**config.mk**
```make
export PLATFORM = asap7
export DESIGN_NAME = text_line_writer_flat
export DESIGN_NICKNAME = d
export VERILOG_FILES = /design/src/rtl/text_line_writer_if.sv /design/src/rtl/text_line_writer.sv /design/src/flat_wrapper.sv
export SDC_FILE = /design/constraint.sdc
export NUM_CORES = 1
export LEC_CHECK = 0
export BUFFER_PORTS_ARGS = -buffer_cell BUFx4_ASAP7_75t_R
export CORE_MARGIN = 1.5
export CORE_UTILIZATION = 30
export CORNER = BC
export CTS_BUF_LIST = BUFx8_ASAP7_75t_R BUFx16f_ASAP7_75t_R
export DETAILED_ROUTE_END_ITERATION = 8
export SETUP_SLACK_MARGIN = 30.0
export SYNTH_ARGS = -nofsm -noshare
export SYNTH_HDL_FRONTEND = slang
export SYNTH_SLANG_ARGS = --single-unit
```
**constraint.sdc**
```tcl
# times in ps, capacitances in fF
create_clock -name clk -period 270 [get_ports clk]
set_clock_uncertainty 20 [all_clocks]
set_input_delay 54 -clock clk [delete_from_list [all_inputs] [get_ports clk]]
set_output_delay 54 -clock clk [all_outputs]
set_load 5 [all_outputs]
```
**src/rtl/text_line_writer_if.sv**
```systemverilog
// Command handshake between the keypad/keyboard decoder and the text line writer.
interface text_line_writer_if #(
  parameter int CODE_W = 6
);
  logic              in_valid;
  logic [1:0]        in_cmd;
  logic [CODE_W-1:0] in_code;
  logic              in_ready;

  modport master (output in_valid, output in_cmd, output in_code, input in_ready);
  modport slave  (input in_valid, input in_cmd, input in_code, output in_ready);
endinterface

```
**src/rtl/text_line_writer.sv**
```systemverilog
// Editable working line fed by PUT/BACKSPACE/CLEAR commands; the display copy
// is refreshed only on frame_sync so the monitor never shows a half-edited line.
module text_line_writer #(
  parameter int                N_CHARS = 10,
  parameter int                CODE_W  = 6,
  parameter logic [CODE_W-1:0] BLANK   = 6'd63,
  parameter bit                SCROLL  = 1'b0
) (
  input  logic                        clk,
  input  logic                        rst_n,
  text_line_writer_if.slave           bus,
  input  logic                        frame_sync,
  output logic [N_CHARS*CODE_W-1:0]   text_buffer_in_line,
  output logic [$clog2(N_CHARS+1)-1:0] cursor,
  output logic                        line_full,
  output logic                        overflow
);
  localparam int CUR_W  = $clog2(N_CHARS + 1);
  localparam int LINE_W = N_CHARS * CODE_W;

  localparam logic [1:0] CMD_PUT   = 2'b00;
  localparam logic [1:0] CMD_BKSP  = 2'b01;
  localparam logic [1:0] CMD_CLEAR = 2'b10;

  typedef enum logic {S_IDLE, S_CLR} state_t;

  state_t            state, state_nxt;
  logic [CODE_W-1:0] slots     [N_CHARS];
  logic [CODE_W-1:0] slots_nxt [N_CHARS];
  logic [CUR_W-1:0]  cur_q, cur_nxt, clr_idx, clr_nxt;
  logic              rdy_q, dirty_q, ovf_q, full_q;
  logic              edit, ovf_nxt, accept;
  logic [LINE_W-1:0] line_w, line_q;

  assign accept              = bus.in_valid && rdy_q;
  assign bus.in_ready        = rdy_q;
  assign text_buffer_in_line = line_q;
  assign cursor              = cur_q;
  assign line_full           = full_q;
  assign overflow            = ovf_q;

  always_comb begin
    line_w = '0;
    for (int i = 0; i < N_CHARS; i++) line_w[i*CODE_W +: CODE_W] = slots[i];
  end

  always_comb begin
    state_nxt = state;
    slots_nxt = slots;
    cur_nxt   = cur_q;
    clr_nxt   = clr_idx;
    edit      = 1'b0;
    ovf_nxt   = 1'b0;
    case (state)
      S_IDLE: begin
        if (accept) begin
          case (bus.in_cmd)
            CMD_PUT: begin
              if (cur_q < CUR_W'(N_CHARS)) begin
                slots_nxt[cur_q] = bus.in_code;
                cur_nxt          = cur_q + 1'b1;
                edit             = 1'b1;
              end else if (SCROLL) begin
                for (int i = 0; i < N_CHARS - 1; i++) slots_nxt[i] = slots[i+1];
                slots_nxt[N_CHARS-1] = bus.in_code;
                edit                 = 1'b1;
              end else begin
                ovf_nxt = 1'b1;
              end
            end
            CMD_BKSP: begin
              if (cur_q != '0) begin
                slots_nxt[cur_q - 1'b1] = BLANK;
                cur_nxt                 = cur_q - 1'b1;
                edit                    = 1'b1;
              end
            end
            CMD_CLEAR: begin
              state_nxt = S_CLR;
              clr_nxt   = '0;
              edit      = 1'b1;
            end
            default: ;
          endcase
        end
      end
      S_CLR: begin
        // One slot per cycle keeps the clear path to a single write port.
        slots_nxt[clr_idx] = BLANK;
        clr_nxt            = clr_idx + 1'b1;
        if (clr_idx == CUR_W'(N_CHARS - 1)) begin
          cur_nxt   = '0;
          edit      = 1'b1;
          state_nxt = S_IDLE;
        end
      end
      default: state_nxt = S_IDLE;
    endcase
  end

  always_ff @(posedge clk or negedge rst_n) begin
    if (!rst_n) begin
      state   <= S_IDLE;
      cur_q   <= '0;
      clr_idx <= '0;
      rdy_q   <= 1'b0;
      dirty_q <= 1'b0;
      ovf_q   <= 1'b0;
      full_q  <= 1'b0;
      line_q  <= {N_CHARS{BLANK}};
      for (int i = 0; i < N_CHARS; i++) slots[i] <= BLANK;
    end else begin
      state   <= state_nxt;
      cur_q   <= cur_nxt;
      clr_idx <= clr_nxt;
      rdy_q   <= (state_nxt == S_IDLE);
      ovf_q   <= ovf_nxt;
      full_q  <= (cur_nxt == CUR_W'(N_CHARS));
      slots   <= slots_nxt;
      // An edit on the publish edge must survive so it reaches the next frame.
      if (edit)            dirty_q <= 1'b1;
      else if (frame_sync) dirty_q <= 1'b0;
      if (frame_sync && dirty_q) line_q <= line_w;
    end
  end
endmodule

```
**src/flat_wrapper.sv**
```systemverilog
// flat-port wrapper written by rule: the top's interface ports become plain ports
module text_line_writer_flat 
#(
  parameter int                N_CHARS = 10,
  parameter int                CODE_W  = 6,
  parameter logic [CODE_W-1:0] BLANK   = 6'd63,
  parameter bit                SCROLL  = 1'b0
)
  (clk, rst_n, frame_sync, text_buffer_in_line, cursor, line_full, overflow, bus_in_valid, bus_in_cmd, bus_in_code, bus_in_ready);
  text_line_writer_if #(.CODE_W(CODE_W)) bus_i ();
  input  logic clk;
  input  logic rst_n;
  input  logic frame_sync;
  output logic [N_CHARS*CODE_W-1:0] text_buffer_in_line;
  output logic [$clog2(N_CHARS+1)-1:0] cursor;
  output logic line_full;
  output logic overflow;
  input wire logic [$bits(bus_i.in_valid)-1:0] bus_in_valid;
  input wire logic [$bits(bus_i.in_cmd)-1:0] bus_in_cmd;
  input wire logic [$bits(bus_i.in_code)-1:0] bus_in_code;
  output wire logic [$bits(bus_i.in_ready)-1:0] bus_in_ready;
  assign bus_i.in_valid = bus_in_valid;
  assign bus_i.in_cmd = bus_in_cmd;
  assign bus_i.in_code = bus_in_code;
  assign bus_in_ready = bus_i.in_ready;
  text_line_writer #(.N_CHARS(N_CHARS), .CODE_W(CODE_W), .BLANK(BLANK), .SCROLL(SCROLL)) u_core (.clk(clk), .rst_n(rst_n), .bus(bus_i), .frame_sync(frame_sync), .text_buffer_in_line(text_buffer_in_line), .cursor(cursor), .line_full(line_full), .overflow(overflow));
endmodule
```
**Word level (Yosys, flattened, before mapping)**

Cells that the tools add are included.

- Flip-flop bits (word level): 133
- Bits in latches: 0
- Memory bits (writable): 0
- Memory bits (read-only): 0
- Input bits: 12
- Output and inout bits: 67
- Logic and storage cells: 91
- Memories: 0

- Add/sub/neg operators: 3
- Multiply operators: 0
- Divide/modulo/power cells: 0
- Magnitude comparators: 7
- Equality and inequality tests: 9
- Shift operators: 0
- Mux-type cells: 37
- Bitwise logic cells: 7
- Reductions and logical operators: 10

Operators with widths:

| kind | number |
|---|---|
| one-hot mux 60 bit (2 select lines) | 2 |
| 2-to-1 mux 60 bit | 3 |
| bitwise OR 60 bit | 2 |
| demux 6 bit (select 4 bit) | 3 |
| bitwise mux 60 bit | 1 |
| 2-to-1 mux 4 bit | 6 |
| one-hot mux 4 bit (2 select lines) | 3 |
| 2-to-1 mux 6 bit | 3 |
| greater-or-equal comparator 5 bit (second input constant) | 3 |
| < comparator 5 x 1 -> 1 bit (second input constant) | 3 |
| NOT 4 -> 5 bit | 3 |
| 2-to-1 mux 1 bit | 13 |
| adder 4 x 1 -> 4 bit (second input constant) | 2 |
| equality test 4 bit (second input constant) | 2 |
| != test 3 x 2 -> 1 bit (second input constant) | 2 |
| logical AND 1 bit | 5 |
| < comparator 4 bit (second input constant) | 1 |
| one-hot mux 1 bit (2 select lines) | 2 |
| AND reduction 4 bit | 1 |
| nonzero test 4 bit | 1 |
| subtractor 4 x 1 -> 4 bit (second input constant) | 1 |
| != test 3 bit (second input constant) | 1 |
| one-hot mux 1 bit (3 select lines) | 1 |
| equality test 2 x 1 -> 1 bit (second input constant) | 1 |
| other kinds (7) | 8 |

**Depth between registers and ports, before layout**

- Depth in word-level cells: 11
- Mapped depth: 8
- Depth with buffers taken out: 5

**Worst setup path after synthesis**

No wires, ideal clock.

- Path type: register to register
- Start: register u_core.cur_q[0], in the netlist u_core.cursor[0]
- End: register u_core.slots, in the netlist u_core.line_w[10]
- Setup time: 15.4 ps
- Data arrival time: 190.0 ps
- Required time: 234.6 ps
- Path slack: 44.5 ps
- Cell stages (with the launch flop): 8
- Buffers on the path: 2
- Clock period less this slack: 225.5 ps
- Cells stage by stage: DFFASRHQNx1 > INVx2 > AND4x1 > BUFx2 > OAI22x1 > AO221x1 > BUFx6f > AOI22x1

- Word-level cells in the longest chain between the ends: 11
- Elaborated cells between the ends (all ways): 25
- Those cells by class: add/sub (1); order compare (5); eq/ne (2); mux (10); bitwise (3); reduce/logical (4)

Ends and longest elaborated chain:

| element | line | source |
|---|---|---|
| from (decl) | text_line_writer.sv:30 | `logic [CUR_W-1:0] cur_q, cur_nxt, clr_idx, clr_nxt;` |
| from (signal assigned) | text_line_writer.sv:114 | `cur_q <= cur_nxt;` |
| subtractor 4 x 1 -> 4 bit | text_line_writer.sv:73 | `slots_nxt[cur_q - 1'b1] = BLANK;` |
| NOT 4 -> 5 bit (not written as such) | text_line_writer.sv:73 |  |
| greater-or-equal comparator 5 bit (not written as such) or < comparator 5 x 1 -> 1 bit (tied branches) | text_line_writer.sv:73 |  |
| logical AND 1 bit (not written as such) | text_line_writer.sv:73 |  |
| 2-to-1 mux 6 bit (not written as such) | text_line_writer.sv:73 |  |
| demux 6 bit (select 4 bit) | text_line_writer.sv:73 |  |
| bitwise OR 60 bit (no source line) | n/a |  |
| 2-to-1 mux 60 bit | text_line_writer.sv:72 | `if (cur_q != '0) begin` |
| one-hot mux 60 bit (2 select lines) | text_line_writer.sv:57 | `case (bus.in_cmd)` |
| 2-to-1 mux 60 bit | text_line_writer.sv:56 | `if (accept) begin` |
| one-hot mux 60 bit (2 select lines) | text_line_writer.sv:54 | `case (state)` |
| to (signal assigned) | text_line_writer.sv:119 | `slots <= slots_nxt;` |
| to (decl) | text_line_writer.sv:28 | `logic [CODE_W-1:0] slots [N_CHARS];` |

Several ways; a longest one is shown, not always the timed one. The select of a mux whose other input is x is not followed.
A chain may end at the register's enable or synchronous reset.

**Worst setup path in the final report**

- Start: register u_core.cur_q[1], in the netlist u_core.cursor[1]
- End: register u_core.slots, in the netlist u_core.line_w[15]

Same word-level chain as after synthesis.

==> results.cfg <==
[global_route]
grt_pass1_vias = 5896
grt_use_total = 0.0584
grt_pass1_wl_um = 3230
gr-total-overflow = 0
grt_max_degree = 61

[routing]
vias_per_cell = 6.94
drt_pre_antenna_iters = 4
wl_um = 2080
vias = 6616
wl_m4_um = 168
drtAntennaViolNets = 0
drc = 0
wl_m2_um = 854
first_iter_violations = 170
avgRoutedWirePerCell_um = 2.18
routed-wl-m3_um = 1010

[placement]
finalWeightedCongestion = 0.562
port_buffers = 78
dpl-instance-area_um2 = 111
preCtsSetupSlack_ps = 17.3
place_hpwl_um = 1530
place_inst = 906

[floorplan]
die_h_um = 20.9
io-pin-count = 79
die_area_um2 = 435
rows = 65
coreArea_um2 = 313
die_w_um = 20.9
start_util = 0.306

[clock_tree]
path_clk_slew_ps = 11
clkSinkCount = 133
cts_buffers = 17
cts_tree = built
htree_num_levels = 4
root_buffer = BUFx8
clkLatencyLatePin_ps = 62
clock_path_buffers = 2

[sta]
rsz0062_at_grt = yes
setup_viol = 0
hold_violations = 0
tightestPinTransition_ps = 154
slew_headroom = 0.519
fmax_ghz = 4.18
finalWorstSetupSlack_ps = 30.8
hold_slack_ps = 4.44
drv_slew = 0
tns_ps = 0
fin_crit_ps = 239
period_share = 0.886

[layout]
diodes = 0
nFillCells = 1516
area_delta_synth_final_pct = 24.6
utilization = 0.381
final_nets = 824
final_cell_mix = 133 x DFFASRHQNx1, 133 x TIEHIx1, 86 x AND3x1, 82 x INVx1, 77 x BUFx4
layout-drive-gt1-share = 0.233
finish.instance_area_um2 = 119
final_cells = 954

[setup_path]
crit_path_start_kind = flop
r2r_cells = 6
rr_startpoint = u_core.cursor[1]$_DFF_PN0_
cp-end-kind = flop
crit_required_ps = 291
worstPathMaxFanout = 7
critPathKind = flop to flop
crit_start = u_core.cursor[1]$_DFF_PN0_
crit_arrival_ps = 260

[outcome]
status = complete, no violations

[logic_synthesis]
syn_area_um2 = 95.7
netlist.area_leader.share = 0.527
synth_area_per_cell_um2 = 0.160
synth_flop_cell = DFFASRHQNx1
yosysTopAreaCell = DFFASRHQNx1
synth_cells = 598
synth_seq_cells = 133
ys_seq_area_frac = 0.527
synth.distinct_cells = 35
yosysWarnings = 1
synthTopCellsByArea = DFFASRHQNx1 53%, AOI22x1 8.5%, AOI21x1 8.4%
synthArstFlopShare = 1.00

[power]
combPwrFrac = 0.355
seq_power_share = 0.309
swShare = 0.379
total_leakage_power_nw = 76.4
p_switching_mw = 1.13
max-vdd-ir-drop_mv = 9.38
pwr-share-clk = 0.335
intPower_mw = 1.86
finalPower_mw = 2.99
power_density_mw_per_mm2 = 25000

[hold_path]
hold_path.class = input pin to async pin

[job]
maxCapViolCount = 0
## cells in the mapped netlist, types with 4 or more instances
library cell,count
OAI21x1,9
INVx1,82
OR3x1,5
BUFx3,8
AO221x1,6
BUFx2,37
AND3x1,86
AOI22x1,56
DFFASRHQNx1,133
NAND2x1,8
OAI22x1,11
INVx2,4
AND2x2,5
BUFx6f,12
AOI21x1,69
OR4x1,6
AO21x1,11
AND4x1,15
OA21x2,6
## cells by family (layout without fill, tap and decap cells)
family                    after synthesis  after routing  share of synthesized area
xor gates and xnor gates                3              3                    0.00503
other                                   1            133                   0.000457
DFF                                   133            133                      0.527
and+or+nand+nor                       133            133                      0.126
AOI/OAI and AO/OA                     180            180                      0.243
buffers and inverters                 148            242                     0.0988
## sequential cells by signal, indices dropped and copies added, names as in the netlist
register and cells:
u_core.bus.in_ready 1, u_core.clr_idx 4, u_core.cursor 4, u_core.dirty_q 1, u_core.line_full 1, u_core.line_w 60, u_core.overflow 1, u_core.state 1
u_core.text_buffer_in_line 60
## worst paths after layout
kind | to | slack [ps]
setup reg to reg | u_core.line_w[15]$_DFFE_PN1P_ | 31
hold reg to reg | u_core.line_w[5]$_DFFE_PN1P_ | 18
hold / removal | u_core.cursor[0]$_DFF_PN0_ | 4
setup / recovery | u_core.line_w[15]$_DFFE_PN1P_ | 31
min in group clk | u_core.overflow$_DFF_PN0_ | 5
max in group asynchronous | u_core.text_buffer_in_line[58]$_DFFE_PN1P_ | 137
## worst max-delay path, stage by stage (launching register included)
cell and delay (ps):
DFFASRHQNx1 48, BUFx3 18, AOI211x1 13, OR4x1 33
AO21x2 27, AO221x2 39, AOI22x1 15
## area by class of cell
type | count | area [um^2] | share of cell area
sequential | 133 | 50.4 | 0.423
multi-input combinational | 316 | 36.0 | 0.301
tap | 130 | 3.79 | 0.0318
inverter | 88 | 3.99 | 0.0335
clock inverter | 11 | 0.933 | 0.00782
clock buffer | 20 | 5.83 | 0.0489
timing repair buffer | 123 | 12.6 | 0.105
tie | 133 | 5.82 | 0.0488
## timing repair
action | 4_1_cts | 5_1_grt
hold buffers | 2 | 0
resized for setup | 1 | 11
gates cloned | 0 | 0
setup buffers | 6 | 9
pin swaps | 0 | 14
endpoints found under the hold margin | 13 | 0
setup endpoints to repair | 4 | 53
## power by group through the flow
stage | Combinational [mW] | Sequential [mW] | Clock, mW
finish | 1.06 | 0.924 | 1.00
global route | 1.11 | 0.931 | 1.04
CTS | 1.02 | 0.925 | 1.01
detailed placement | 0.988 | 0.947 | 0
global placement | 0.985 | 0.946 | 0
floorplan | 0.898 | 0.906 | 0
## per-layer routing
metal  GRT usage  share of wire
M2         0.143           0.41
M3         0.112           0.49
M4        0.0177          0.081
M5        0.0126          0.019
M6             0              0
M7             0              0
No activity file was read; power rests on OpenSTA's default activity.
